File: src/rtl/max7219_time_chain.sv
// MAX7219 daisy-chain driver for the IRIG-B time display.
// Captures a 6*N_DEV byte time frame into a shadow register, commits it
// atomically to the display register, and periodically streams the full
// configuration plus all eight digits to every chip over the 3-wire bus.
module max7219_time_chain #(
  parameter int N_DEV       = 1,
  parameter int CLK_DIV     = 5,
  parameter int REFRESH_CYC = 5000000,
  parameter int INTENSITY   = 8,
  parameter int BLINK_EN    = 1
) (
  input  logic       sys_clk,
  input  logic       _rst,
  input  logic [7:0] pi_data,
  input  logic       flag,
  input  logic       pps,
  output logic       CS,
  output logic       CLK,
  output logic       Din,
  output logic       busy,
  output logic       frame_done
);

  localparam int NB    = 6 * N_DEV;
  localparam int SW    = 16 * N_DEV;
  localparam int CNT_W = $clog2(NB);
  localparam int DIV_W = (CLK_DIV > 1) ? $clog2(CLK_DIV) : 1;
  localparam int BIT_W = $clog2(SW);
  localparam int REF_W = $clog2(REFRESH_CYC);

  localparam logic [CNT_W-1:0] CNT_LAST  = CNT_W'(NB - 1);
  localparam logic [DIV_W-1:0] DIV_LAST  = DIV_W'(CLK_DIV - 1);
  localparam logic [BIT_W-1:0] BIT_LAST  = BIT_W'(SW - 1);
  localparam logic [REF_W-1:0] REF_LAST  = REF_W'(REFRESH_CYC - 1);
  localparam logic [3:0]       WORD_LAST = 4'd12;
  localparam logic [7:0]       INT_DATA  = 8'(INTENSITY);

  typedef enum logic [2:0] {
    S_IDLE,
    S_LOAD,
    S_SETUP,
    S_SHIFT_LO,
    S_SHIFT_HI,
    S_HOLD,
    S_GAP
  } state_t;

  state_t state, state_next;

  logic [4*NB-1:0]  shadow;
  logic [4*NB-1:0]  shadow_next;
  logic [4*NB-1:0]  disp;
  logic [CNT_W-1:0] cap_cnt;
  logic             cap_full;
  logic [3:0]       unused_hi;

  logic [REF_W-1:0] ref_cnt;
  logic             tick;
  logic             pending;
  logic             kick;
  logic             start;

  logic [DIV_W-1:0] div_cnt;
  logic [BIT_W-1:0] bit_cnt;
  logic [3:0]       word_idx;
  logic [SW-1:0]    shreg;
  logic [SW-1:0]    word_data;
  logic             blank;
  logic             div_done;
  logic             bit_last;
  logic             word_last;

  // The upper nibble of each time byte carries no digit information.
  assign unused_hi   = pi_data[7:4];
  assign shadow_next = {shadow[4*NB-5:0], pi_data[3:0]};

  assign tick      = (ref_cnt == REF_LAST);
  assign start     = kick | pending | tick;
  assign div_done  = (div_cnt == DIV_LAST);
  assign bit_last  = (bit_cnt == BIT_LAST);
  assign word_last = (word_idx == WORD_LAST);

  // Byte capture: shift into the shadow, commit whole frames only.
  always_ff @(posedge sys_clk) begin
    if (!_rst) begin
      shadow   <= '0;
      disp     <= {NB{4'hA}};
      cap_cnt  <= '0;
      cap_full <= 1'b0;
    end else if (!flag) begin
      cap_cnt  <= '0;
      cap_full <= 1'b0;
    end else if (!cap_full) begin
      shadow <= shadow_next;
      if (cap_cnt == CNT_LAST) begin
        disp     <= shadow_next;
        cap_full <= 1'b1;
        cap_cnt  <= '0;
      end else begin
        cap_cnt <= cap_cnt + 1'b1;
      end
    end
  end

  // Refresh timer with a single pending slot; the first frame follows reset.
  always_ff @(posedge sys_clk) begin
    if (!_rst) begin
      ref_cnt <= '0;
      pending <= 1'b0;
      kick    <= 1'b1;
    end else begin
      ref_cnt <= tick ? '0 : ref_cnt + 1'b1;
      if (state == S_IDLE && start) begin
        pending <= 1'b0;
        kick    <= 1'b0;
      end else if (tick && state != S_IDLE) begin
        pending <= 1'b1;
      end
    end
  end

  // Build the current 16*N_DEV-bit transaction, farthest chip in the top bits.
  always_comb begin
    logic [3:0] addr;
    logic [7:0] cfg_data;
    logic [7:0] data;
    logic [2:0] slot;
    logic       is_digit;
    logic       dash;
    addr      = 4'h0;
    cfg_data  = 8'h00;
    data      = 8'h00;
    slot      = 3'd0;
    is_digit  = 1'b0;
    dash      = 1'b0;
    word_data = '0;
    case (word_idx)
      4'd0:    begin addr = 4'hF; cfg_data = 8'h00;    end
      4'd1:    begin addr = 4'h9; cfg_data = 8'hFF;    end
      4'd2:    begin addr = 4'hA; cfg_data = INT_DATA; end
      4'd3:    begin addr = 4'hB; cfg_data = 8'h07;    end
      4'd4:    begin addr = 4'hC; cfg_data = 8'h01;    end
      default: begin addr = word_idx - 4'd4; is_digit = 1'b1; end
    endcase
    case (addr)
      4'd8:    slot = 3'd5;
      4'd7:    slot = 3'd4;
      4'd5:    slot = 3'd3;
      4'd4:    slot = 3'd2;
      4'd2:    slot = 3'd1;
      4'd1:    slot = 3'd0;
      default: dash = 1'b1;
    endcase
    for (int c = 0; c < N_DEV; c++) begin
      data = cfg_data;
      if (is_digit) begin
        if (blank)
          data = 8'h0F;
        else if (dash)
          data = 8'h0A;
        else
          data = {4'h0, disp[4*(6*c + int'(slot)) +: 4]};
      end
      word_data[16*c +: 16] = {4'h0, addr, data};
    end
  end

  // Serial FSM state register.
  always_ff @(posedge sys_clk) begin
    if (!_rst)
      state <= S_IDLE;
    else
      state <= state_next;
  end

  // Serial FSM next-state logic.
  always_comb begin
    state_next = state;
    case (state)
      S_IDLE:     if (start) state_next = S_LOAD;
      S_LOAD:     state_next = S_SETUP;
      S_SETUP:    if (div_done) state_next = S_SHIFT_LO;
      S_SHIFT_LO: if (div_done) state_next = S_SHIFT_HI;
      S_SHIFT_HI: if (div_done) state_next = bit_last ? S_HOLD : S_SHIFT_LO;
      S_HOLD:     if (div_done) state_next = S_GAP;
      S_GAP:      if (div_done) state_next = word_last ? S_IDLE : S_LOAD;
      default:    state_next = S_IDLE;
    endcase
  end

  // Sequencer datapath: dwell counters, shift register and registered pins.
  always_ff @(posedge sys_clk) begin
    if (!_rst) begin
      div_cnt    <= '0;
      bit_cnt    <= '0;
      word_idx   <= 4'd0;
      shreg      <= '0;
      blank      <= 1'b0;
      CS         <= 1'b1;
      CLK        <= 1'b0;
      Din        <= 1'b0;
      busy       <= 1'b0;
      frame_done <= 1'b0;
    end else begin
      div_cnt    <= (state_next != state || state == S_IDLE) ? '0 : div_cnt + 1'b1;
      busy       <= (state_next != S_IDLE);
      frame_done <= (state == S_GAP) && div_done && word_last;
      CS         <= !(state_next inside {S_SETUP, S_SHIFT_LO, S_SHIFT_HI, S_HOLD});
      CLK        <= (state_next == S_SHIFT_HI);
      case (state)
        S_IDLE: begin
          if (start) begin
            word_idx <= 4'd0;
            blank    <= (BLINK_EN != 0) && pps;
          end
        end
        S_LOAD: begin
          shreg   <= word_data;
          Din     <= word_data[SW-1];
          bit_cnt <= '0;
        end
        S_SHIFT_HI: begin
          if (div_done && !bit_last) begin
            bit_cnt <= bit_cnt + 1'b1;
            shreg   <= {shreg[SW-2:0], 1'b0};
            Din     <= shreg[SW-2];
          end
        end
        S_GAP: begin
          if (div_done && !word_last)
            word_idx <= word_idx + 4'd1;
        end
        default: ;
      endcase
    end
  end

endmodule

File: config.mk
export PLATFORM = ihp-sg13g2
export DESIGN_NAME = max7219_time_chain
export DESIGN_NICKNAME = d
export VERILOG_FILES = /design/src/rtl/max7219_time_chain.sv
export SDC_FILE = /design/constraint.sdc
export NUM_CORES = 1
export LEC_CHECK = 0
export BUFFER_PORTS_ARGS = -buffer_cell sg13g2_buf_2
export CORE_ASPECT_RATIO = 1.1
export CORE_MARGIN = 20
export CORE_UTILIZATION = 30
export CTS_BUF_LIST = sg13g2_buf_8
export DETAILED_ROUTE_END_ITERATION = 10
export GPL_ROUTABILITY_DRIVEN = 0
export SETUP_SLACK_MARGIN = 0.2
export SYNTH_ARGS = -nofsm -noshare
export SYNTH_HDL_FRONTEND = slang
export SYNTH_SLANG_ARGS = --single-unit
File: constraint.sdc
create_clock -name sys_clk -period 1.65 [get_ports sys_clk]
set_input_delay 0.495 -clock sys_clk [delete_from_list [all_inputs] [get_ports sys_clk]]
set_output_delay 0.495 -clock sys_clk [all_outputs]
set_load 0.01 [all_outputs]
# Word level (Yosys, flattened, before mapping)
# Cells that the tools add are included.
word_totals:
  regBits: 108
  input_bits: 12
  output_inout_bits: 5
  word_cells: 113
classes:
  add_sub_neg: 6
  eq_ne: 29
  n_shift: 1
  n_mux: 27
  bitwise_logic: 4
  reduce_logical: 28
ops:
  columns: ["op", "count"]
  rows:
  - ["one-hot mux 8 bit (4 select lines)", 1]
  - ["one-hot mux 15 bit (2 select lines)", 1]
  - ["two-way mux 3 bit", 8]
  - ["variable part select 24 x 6 -> 4 bit", 1]
  - ["adder 23 x 1 -> 23 bit, second input constant", 1]
  - ["equality test 23 bit, second input constant", 1]
  - ["equality test 3 bit, second input constant", 7]
  - ["one-hot mux 3 bit (7 select lines)", 1]
  - ["two-way mux 4 bit", 5]
  - ["one-hot mux 4 bit (5 select lines)", 1]
  - ["equality test 4 x 3 -> 1 bit, second input constant", 4]
  - ["one-hot mux 4 bit (2 select lines)", 2]
  - ["two-way mux 15 bit", 1]
  - ["one-hot mux 3 bit (5 select lines)", 1]
  - ["equality test 3 x 2 -> 1 bit, second input constant", 4]
  - ["equality test 4 x 2 -> 1 bit, second input constant", 3]
  - ["equality test 4 bit, second input constant", 3]
  - ["adder 4 x 1 -> 4 bit, second input constant", 2]
  - ["equality test 4 x 1 -> 1 bit, second input constant", 2]
  - ["two-way mux 8 bit", 1]
  - ["AND reduction 2 bit", 4]
  - ["adder 3 x 1 -> 3 bit, second input constant", 2]
  - ["logical AND 1 bit", 6]
  - ["AND reduction 3 bit", 2]
  - ["other kinds (19)", 31]

# Depth between registers and ports, before layout
# Gate-level depths: netlist of the first run.
depth:
  ltp_word: 9
  mapped_depth: 9
  ltp_nobuf: 6

# Least setup slack after synthesis of the first run
# Ideal clock, no wire load.
synth_timing:
  path_kind: "reg-to-reg"
  from: "register ref_cnt[1]"
  to: "register word_idx[3]"
  setup_ps: 122
  arrival_ps: 1159
  required_time_ps: 1528
  slack_ps: 368
  stages_incl_launch_ff: 9
  path_buffers: 2
  period_less_slack_ps: 1282
  path_cell_list: "dfrbpq_1 -> and4_1 -> buf_8 -> and2_2 -> nand4_1 -> buf_4 -> a221oi_1 -> a21o_1 -> a21oi_1"
synth_via:
  elab_chain_len: 4
synth_lines:
  columns: ["item", "line_no", "text"]
  rows:
  - ["start, declared", "57", "logic [REF_W-1:0] ref_cnt;"]
  - ["start signal, assigned", "112", "ref_cnt <= tick ? '0 : ref_cnt + 1'b1;"]
  - ["equality test 23 bit", "77", "assign tick = (ref_cnt == REF_LAST);"]
  - ["bitwise OR 1 bit", "78", "assign start = kick | pending | tick;"]
  - ["!= test 2 bit (no source line)", null, null]
  - ["AND reduction 3 bit (no source line)", null, null]
  - ["end signal, assigned", "231", "word_idx <= word_idx + 4'd1;"]
  - ["end, declared", "65", "logic [3:0] word_idx;"]
# Every way passes these cells.
# A chain may end at the register's enable or synchronous reset.

# Worst setup path after layout of the first run
layout_timing:
  from: "register ref_cnt[12]"
  to: "register word_idx[3]"
# The elaborated chain is that of the path after synthesis.

==> metrics.md, run 1 <==
| Metric | Value |
|---|---|
| Status | `finished with violations` |
| Failing checks | `fanout limit` |
| Endpoint type of the worst setup path | `flop` |
| CTS clk-pin slew, worst paths | `approximately 30 ps` |
| Sum of routed wire segments on Metal2 | `around 8300 um` |
| Pwr Density | `about 460 nW/um2` |
| CP Buf/Inv Count | `2` |
| Worst-case reg-to-reg path depth | `8` |
| Final Cycle Share | `0.8228` |
| Drt wl/cell | `around 19 um` |
| Max cap viols | `0` |
| Share of cells above drive strength 1 | `0.07574` |
| GR Util All Layers | `0.04159` |
| First-pass GRT wire length | `about 25000 um` |
| Fmax | `around 740 MHz` |
| Data arrival time of the worst path | `roughly 1500 ps` |
| Vias in the first global route | `about 4300` |
| # port buffers | `12` |
| CTS buffer count | `17` |
| Stages on the worst setup path | `8` |
| Metal3 wire length | `a little over 6000 um` |
| Most common cell after layout, fill and taps aside | `tiehi` |
| Worst Tran Pin Value | `273.3 ps` |
| Area leader, netlist | `dfrbpq_1` |
| Fin. Hold Viols | `0` |
| Critical Path Max Stage Delay | `230 ps` |
| Iteration-0 DRC Markers | `approximately 170` |
| Placed cells | `750` |
| Fin. max-slew vios | `0` |
| Clk_skew | `between 7 and 8 ps` |
| Area added between synthesis and finish | `14.50%` |
| Ys Warns | `1` |
| Slowest stage cell, crit path | `or4_1` |
| Ant diodes | `0` |
| Final setup fails | `0` |
| Setup tns final | `0 ps` |
| Fillers | `2140` |
| Post-route insts no fill | `roughly 800` |
| RSZ-0062 raised after global routing | `true` |
| Antenna violations before repair | `0` |
| Register area share after synthesis | `0.5238` |
| WP data required | `1760 ps` |
| Detailed-router iteration count before antenna repair | `4` |
| Core ar. | `roughly 33000 um2` |
| Row Count | `50` |
| DRC errors left | `0` |
| H-tree levels | `4` |
| Worst vdd ir | `0.003493 V` |
| HP Class | `reg -> reg` |
| Root Buffer | `buf_8` |
| Chip width | `between 200 and 250 um` |
| Antenna-violating nets left | `0` |
| Well tap count | `0` |
| Post-layout min period | `1358 ps` |
| Post-CTS Hold Fix Bufs | `0` |
| Startpoint types | `flop` |
| Synthesized area per cell | `~16 um2` |
| Io pins | `17` |
| Worst hold path cell count | `2` |
| Vias per inst | `5.317` |
| Largest net degree at the start of global routing | `17` |
| TritonCTS clock tree | `done` |
| Top cells by area, synth | `dfrbpq_1, nand2_1, a21oi_1` |
| Chip height | `232.4 um` |
| LEAKAGE | `around 1400 nW` |
| Most frequent cells in the layout | `tiehi, dfrbpq_1, nand2_1, nor2_1, a21oi_1` |
| Syn Inst Count | `just over 600` |
| Crit path max fanout | `4` |
| Final #Nets | `789` |
| Metal4 wire len | `350 um` |
| Die area | `approximately 50000 um2` |
| Clock Path Buffers | `2` |
| Initial Util | `0.3059` |
| CP delay by family, top | `simple AND/OR/NAND/NOR gates` |
| DRT Wirelength | `around 15000 um` |
| Vias | `between 4000 and 5000` |
| Grt ovf | `0` |
| Mapped cell area | `between 10000 and 15000 um2` |
| Max-fanout violation count | `1` |
| Relative slew margins | `0.8910` |
| CP cell instances | `or4_1 > nor4_2 > nand4_1 > buf_4 > a221oi_1 > buf_2 > nand3_1 > a21oi_1` |
| Synthesis-stage register bit count | `approximately 110` |
| CTS sink count | `approximately 110` |
| Synth top area share | `0.5238` |
| HPWL after detailed placement | `~11000 um` |
| CP Class | `reg -> reg` |
| Post-synth cell types | `33` |
| Worst skew pair latency | `230 ps` |
-- flip-flops by register name, summed over array words and instances (netlist names) --
| register | cells |
|---|---|
| cap_cnt | 3 |
| disp | 24 |
| blank | 1 |
| kick | 1 |
| bit_cnt | 4 |
| state | 3 |
| cap_full | 1 |
| shreg | 15 |
| Din | 1 |
| word_idx | 4 |
| busy | 1 |
| ref_cnt | 23 |
| frame_done | 1 |
| shadow | 20 |
| pending | 1 |
| CS | 1 |
| CLK | 1 |
| div_cnt | 3 |
-- worst reg2reg max path: stages, from the launching register on --
cell,delay [ps]
dfrbpq_1,200
or4_1,230
nor4_2,130
nand4_1,140
buf_4,110
a221oi_1,130
buf_2,120
nand3_1,80
a21oi_1,90
-- cells in the mapped netlist (all sizes together) --
library cell	n
a21o	5
a21oi	55
a221oi	6
a22oi	5
and2	27
and3	1
and4	2
buf	44
dfrbpq	108
inv	15
mux2	21
nand2	90
nand2b	17
nand3	37
nand3b	6
nand4	9
nor2	69
nor2b	7
nor3	21
nor4	8
o21ai	24
or2	7
or4	2
tiehi	1
xnor2	16
xor2	15
-- kinds of logic after synthesis --
group                     share of synthesized area
xor gates and xnor gates                    0.04455
and+or+nand+nor                              0.2544
buffers and inverters                       0.04760
DFF                                          0.5238
AOI/OAI and AO/OA                           0.09124
other                                     0.0007185
muxes                                       0.03772
-- report_power, final --
group          internal [mW]  switching (mW)
Sequential              3.61          0.0452
Clock                  0.758           0.611
Combinational          0.139           0.205
Total                   4.51           0.861
-- final timing paths --
path,startpoint,to,slack [ps]
max,ref_cnt[12],word_idx[3],290
min,pending,pending,290
max reg2reg,ref_cnt[12],word_idx[3],290
min reg2reg,pending,pending,290
-- per-layer routing --
| metal | part of all wire | track usage | vias up |
|---|---|---|---|
| Metal1 | - | - | 2374 |
| Metal2 | 0.56 | 0.1040 | 1720 |
| Metal3 | 0.42 | 0.06592 | 48 |
| Metal4 | 0.024 | 0 | 0 |
| Metal5 | 0 | 0 | - |
-- metrics by stage --
stage	cell area (um2)	util	power (mW)	hold WS [ps]	setup WS [ps]
after detailed placement	11030	0.3340	4.023	281.2	181.7
final	11570	0.3502	5.375	286.2	292.3
after CTS	11460	0.3471	5.420	291.3	223.4
after floorplan	10880	-	3.949	264.0	368.3
after global routing	11570	0.3502	5.583	301.8	179.2
after global placement	11030	0.3340	4.017	274.6	227.2
-- what timing repair did --
item                                    in CTS  in global routing
endpoints found under the setup margin       1                 39
pin swaps                                    1                  4
resized for setup                            0                  8
setup buffers                                1                  7
endpoints found under the hold margin        0                  0
-- area by class of cell --
cell class | count | area, um2 | share of cell area
clock inverters | 4 | 21.77 | 0.001883
tie cells | 108 | 783.8 | 0.06778
flip-flops and latches | 108 | 5293 | 0.4576
repair buffers | 77 | 631.4 | 0.05460
inverters | 15 | 81.65 | 0.007060
multi-input cells | 450 | 4353 | 0.3764
clock buffers | 17 | 401.0 | 0.03467
(Power assumes the default switching activity.)
==> run 2: changes to the inputs <==
- ABC_AREA: default -> 1
- clock period: 1.65 -> 1.1 ns (I/O delays scaled with it)
==> run 2 against run 1 <==
Effect of this change:
- the flow finishes with violations (fanout limit, setup timing)
- non-clock buffer count is 136 higher
- sequential power is 63% higher
- highest routed layer unchanged
- area after synthesis fell by 6.5%
==> metrics.md, run 2 <==
| Metric | Value |
|---|---|
| Largest regs | `disp: 24 flops, ref_cnt: 23 flops, shadow: 20 flops` |
| LEAKAGE | `1163 nW` |
| Largest family of logic cells by synthesized area | `simple AND/OR/NAND/NOR gates` |
| Detailed-router iteration count before antenna repair | `4` |
| Crit path max fanout | `3` |
| Share of cells above drive strength 1 | `0.2125` |
| Most frequent cell after synthesis | `dfrbpq_1` |
| Syn Inst Count | `slightly above 600` |
| Chip height | `226.1 um` |
| Ant diodes | `0` |
| Vias per inst | `approximately 5` |
| Final worst slack | `-184.0 ps` |
| R2r startpoint | `ref_cnt[2]` |
| Fin. max-slew vios | `0` |
| Mapped cell area | `roughly 9400 um2` |
| Most frequent cells in the layout | `buf_1, tiehi, dfrbpq_1, inv_1, o21ai_1` |
| Post-route insts no fill | `around 950` |
| Antenna violations before repair | `0` |
| Core ar. | `30660 um2` |
| Clk_skew | `a little over 6 ps` |
| Area added between synthesis and finish | `38.18%` |
| Synth top area share | `0.5603` |
| Row Count | `48` |
| Worst-case reg-to-reg path depth | `11` |
| Status | `finished with violations` |
| Fin. Hold Viols | `0` |
| Fmax | `a little under 800 MHz` |
| Die area | `47280 um2` |
| Final Cycle Share | `1.167` |
| Drt wl/cell | `16.70 um` |
| Synthesis-stage register bit count | `roughly 110` |
| HP Class | `in -> reg` |
| Xor/xnor cell area share of the yosys netlist | `0.004612` |
| Post-synth cell types | `29` |
| Register area share after synthesis | `0.5603` |
| Reg2Reg Setup Slack | `-180 ps` |
| Compound-Gate Fraction of Synth Area | `0.1735` |
| Simple-Gate Fraction of Synth Area | `0.1891` |
| CTS buffer count | `17` |
| H-tree levels | `4` |
| Antenna-violating nets left | `0` |
| Clock Path Buffers | `2` |
| Area leader, netlist | `dfrbpq_1` |
| Data arrival time of the worst path | `~1400 ps` |
| Worst hold path cell count | `3` |
| Placed cells | `between 800 and 900` |
| Hold_sp | `flag` |
| Ys Warns | `1` |
| Initial Util | `0.3080` |
| Failing checks | `fanout limit, setup timing` |
| RSZ-0062 raised after global routing | `true` |
| Worst vdd ir | `0.01070 V` |
| Hold EP | `cap_full` |
| WP data required | `about 1200 ps` |
| Top cells by area, synth | `dfrbpq_1, a21oi_1, o21ai_1` |
| CTS clk-pin slew, worst paths | `around 40 ps` |
| Top cells by instance count after synthesis | `dfrbpq_1, inv_1, a21oi_1` |
| Io pins | `17` |
| Final #Nets | `between 900 and 1000` |
| Largest Register | `disp` |
| Largest net degree at the start of global routing | `17` |
| Vias | `approximately 4600` |
| CP Class | `reg -> reg` |
| Final setup fails | `54` |
| Synthesized area per cell | `roughly 15 um2` |
| HPWL after detailed placement | `11400 um` |
| Iteration-0 DRC Markers | `169` |
| FF-to-FF End | `ref_cnt[19]` |
| Root Buffer | `buf_8` |
| Most common cell after layout, fill and taps aside | `buf_1` |
| Vias in the first global route | `between 4000 and 5000` |
| PnR Total Power | `approximately 10 mW` |
| CTS sink count | `about 110` |
| DRC errors left | `0` |
| Chip width | `around 210 um` |
| Min Hold Slack | `269.4 ps` |
| Max cap viols | `0` |
| Fillers | `1919` |
| Post-CTS Hold Fix Bufs | `0` |
| First-pass GRT wire length | `25590 um` |
| Proportion of synthesized area in mux cells | `0` |
| Pwr Density | `753.1 nW/um2` |
| Setup tns final | `-4496 ps` |
| Startpoint types | `flop` |
| Well tap count | `0` |
| TritonCTS clock tree | `done` |
| Worst skew pair latency | `between 200 and 250 ps` |
| # port buffers | `12` |
| Ys flop type | `dfrbpq_1` |
| Worst Tran Pin Value | `~210 ps` |
| Endpoint type of the worst setup path | `flop` |
| Max-fanout violation count | `1` |
| Post-layout min period | `roughly 1300 ps` |
| Max reg flops | `24` |
| Grt ovf | `0` |
| DRT Wirelength | `15800 um` |
| Relative slew margins | `0.9169` |
| GR Util All Layers | `0.04543` |
[run 2: critical path, stage by stage (launching register included)]
cell	delay [ps]
dfrbpq_1	180
inv_1	50
nor3_2	110
nand4_1	150
nor3_2	110
nand4_1	100
buf_2	110
buf_1	70
nor3_2	80
and2_1	110
nor2_1	40
nor2_2	40
[run 2: worst max path at each step]
stage,startpoint,endpoint,slack (ps),depth (start not counted)
global route,ref_cnt[1],ref_cnt[12],-330,10
floorplan,ref_cnt[1],ref_cnt[22],-290,8
CTS,ref_cnt[1],ref_cnt[22],-200,9
finish,ref_cnt[2],ref_cnt[19],-180,11
detailed placement,word_idx[1],shreg[3],-210,13
global placement,ref_cnt[1],ref_cnt[21],-190,11
[run 2: repair_timing]
action	CTS	global route
endpoints found under the setup margin	83	99
setup buffers	21	27
pin swaps	15	30
hold endpoints to repair	0	0
cloned	0	0
gates resized for setup	40	63
[run 2: cells by family (layout without fill, tap and decap cells)]
group / Yosys count / count (layout)
AND/OR/NAND/NOR: 215 / 215
AO/OA/AOI/OAI: 177 / 177
buffers and inverters: 114 / 335
flip-flops: 108 / 108
XOR/XNOR: 3 / 3
other: 1 / 108
[run 2: metrics by stage]
step | util | setup slack [ps] | cell area, um2
floorplan | - | -287.1 | 10600
global placement | 0.3803 | -189.6 | 11660
detailed placement | 0.3803 | -214.1 | 11660
CTS | 0.4080 | -203.2 | 12510
global route | 0.4256 | -331.2 | 13050
finish | 0.4256 | -184.0 | 13050
[run 2: where the power goes]
group          switching, mW  total, mW  internal (mW)
Clock                  0.991       2.16           1.17
Combinational          0.895       1.70          0.800
Sequential             0.166       5.97           5.80
[run 2: layout make-up]
type | count | area, um2 | share of cell area
flip-flops and latches | 108 | 5318 | 0.4076
multi-input cells | 395 | 3841 | 0.2944
repair buffers | 213 | 2072 | 0.1588
tie cells | 108 | 783.8 | 0.06007
inverters | 90 | 549.8 | 0.04214
clock buffers | 17 | 401.0 | 0.03073
clock inverters | 15 | 81.65 | 0.006258
[run 2: layer usage]
metal | share of wire | wire length, um | GRT usage
Metal4 | 0.011 | 166 | 0
Metal5 | 0 | 0 | 0
Metal3 | 0.41 | 6408 | 0.06857
Metal2 | 0.58 | 9221 | 0.1192
==> run 3: changes to the inputs <==
- CORE_ASPECT_RATIO: 1.1 -> 0.7
==> run 3 against run 2 <==
Effect of this change:
- the flow still finishes with violations (fanout limit, setup timing)
- design area grew 0.65%
- clock-buffer cell count is the same
- sequential share of layout area shrank 0.28 points
- final cell count shrank 0.53%
- register-to-register slack lost 50 ps
- sequential power is essentially flat
- clock power is essentially flat
- first-iteration DRC count shrank 5.3%
- utilization grew 0.63 points
- largest cell class unchanged
==> metrics.md, run 3 (synthesized netlist as in run 2, its figures left out) <==
| Metric | Value |
|---|---|
| Vias | `around 4700` |
| Hold_sp | `flag` |
| Die area | `approximately 47000 um2` |
| Clock Path Buffers | `2` |
| Final setup fails | `54` |
| Worst-case reg-to-reg path depth | `11` |
| Iteration-0 DRC Markers | `160` |
| Placed cells | `between 800 and 900` |
| Clock power frac | `0.221` |
| Pwr Density | `around 750 nW/um2` |
| Grt ovf | `0` |
| Area added between synthesis and finish | `39.09%` |
| Fin. Hold Viols | `0` |
| HP Class | `in -> reg` |
| Root Buffer | `buf_8` |
| LEAKAGE | `roughly 1100 nW` |
| Flop pwr share | `0.606` |
| Vias in the first global route | `between 4000 and 5000` |
| FF-to-FF End | `ref_cnt[19]` |
| Min Hold Slack | `281.1 ps` |
| Worst vdd ir | `0.01459 V` |
| H-tree levels | `4` |
| Chip width | `about 250 um` |
| Worst hold path cell count | `3` |
| Endpoint type of the worst setup path | `flop` |
| WP data required | `~1200 ps` |
| # port buffers | `12` |
| Relative slew margins | `0.9104` |
| Worst Tran Pin Value | `about 220 ps` |
| Post-route insts no fill | `941` |
| Largest Register | `disp` |
| Max reg flops | `24` |
| Data arrival time of the worst path | `1460 ps` |
| Largest regs | `disp: 24 flops, ref_cnt: 23 flops, shadow: 20 flops` |
| Fmax | `around 750 MHz` |
| R2r startpoint | `ref_cnt[1]` |
| Vias per inst | `~5` |
| Reg2Reg Setup Slack | `-240 ps` |
| Final Cycle Share | `1.216` |
| Startpoint types | `flop` |
| Detailed-router iteration count before antenna repair | `4` |
| Ant diodes | `0` |
| Internal Pwr Total | `7.777 mW` |
| Failing checks | `fanout limit, setup timing` |
| Gate power share | `0.174` |
| Pre-CTS setup slack | `-250.5 ps` |
| Drt wl/cell | `18.13 um` |
| Hold EP | `cap_full` |
| Antenna violations before repair | `0` |
| DRT Wirelength | `about 17000 um` |
| Row Count | `38` |
| Io pins | `17` |
| Most common cell after layout, fill and taps aside | `buf_1` |
| Worst skew pair latency | `about 240 ps` |
| Well tap count | `0` |
| TritonCTS clock tree | `done` |
| Final #Nets | `940` |
| Max-fanout violation count | `1` |
| Fin. max-slew vios | `0` |
| Initial Util | `0.3105` |
| Switching pwr | `approximately 2.1 mW` |
| Max cap viols | `0` |
| CTS buffer count | `17` |
| Antenna-violating nets left | `0` |
| Clk_skew | `around 7.1 ps` |
| Crit path max fanout | `2` |
| DRC errors left | `0` |
| Post-layout min period | `1338 ps` |
| HPWL after detailed placement | `approximately 12000 um` |
| Chip height | `about 190 um` |
| Sw Share | `0.2127` |
| Status | `finished with violations` |
| First-pass GRT wire length | `27540 um` |
| RSZ-0062 raised after global routing | `true` |
| GR Util All Layers | `0.04778` |
| CP Class | `reg -> reg` |
| CTS clk-pin slew, worst paths | `40 ps` |
| Share of cells above drive strength 1 | `0.2338` |
| Most frequent cells in the layout | `buf_1, tiehi, dfrbpq_1, inv_1, o21ai_1` |
| Largest net degree at the start of global routing | `17` |
| Core ar. | `30410 um2` |
| CTS sink count | `~110` |
| Final worst slack | `-237.6 ps` |
[run 3: metrics by stage]
stage / power, mW / utilization / setup TNS, ps / cell area [um2]
finish: 9.880 / 0.4319 / -6755 / 13130
global route: 10.31 / 0.4319 / -13380 / 13130
CTS: 9.798 / 0.4141 / -4979 / 12590
detailed placement: 7.327 / 0.3807 / -5755 / 11580
global placement: 7.291 / 0.3807 / -4777 / 11580
floorplan: 6.999 / - / -2397 / 10600
[run 3: cell type report]
type / instances / area (um2)
Multi-Input combinational cell: 395 / 3890
Fill cell: 1877 / 17270
Clock inverter: 15 / 81.65
Sequential cell: 108 / 5316
Tie cell: 108 / 783.8
Inverter: 90 / 562.5
Clock buffer: 17 / 401.0
Timing Repair Buffer: 208 / 2097
[run 3: worst max-delay path, stage by stage, from the launching register on]
cell	delay [ps]
dfrbpq_2	190
nand2_2	60
nor3_2	90
nand4_1	170
nor3_2	120
nand4_1	130
buf_1	100
buf_1	70
nor3_2	90
and2_1	130
nor2_2	40
nor2_2	40
[run 3: worst max-delay path by stage]
stage          cells after the start  startpoint  slack (ps)          end
6_report                          11  ref_cnt[1]        -240  ref_cnt[19]
3_3_place_gp                       9  ref_cnt[2]        -210  ref_cnt[22]
3_5_place_dp                      11  ref_cnt[1]        -250  ref_cnt[21]
2_1_floorplan                      8  ref_cnt[1]        -290  ref_cnt[22]
5_1_grt                           11  ref_cnt[1]        -380  ref_cnt[21]
4_1_cts                           11  ref_cnt[1]        -230  ref_cnt[21]
[run 3: repair_timing]
action,in CTS,in global routing
gates cloned,0,0
resized for setup,67,67
pin swaps,25,34
endpoints found under the setup margin,85,99
hold buffers,0,0
setup buffers,22,27
[run 3: power by group through the flow]
stage	Clock [mW]	Sequential (mW)	Combinational, mW
after CTS	2.24	5.97	1.58
after detailed placement	0	6.01	1.32
after global placement	0	6.00	1.29
after floorplan	0	5.97	1.03
final	2.18	5.98	1.71
after global routing	2.39	6.01	1.91
[run 3: per-layer routing]
layer,global-route usage,vias to the layer above,wire [um]
Metal1,-,2649,-
Metal2,0.1061,1967,8831
Metal3,0.08680,56,8058
Metal4,0,2,173
Metal5,0,-,1
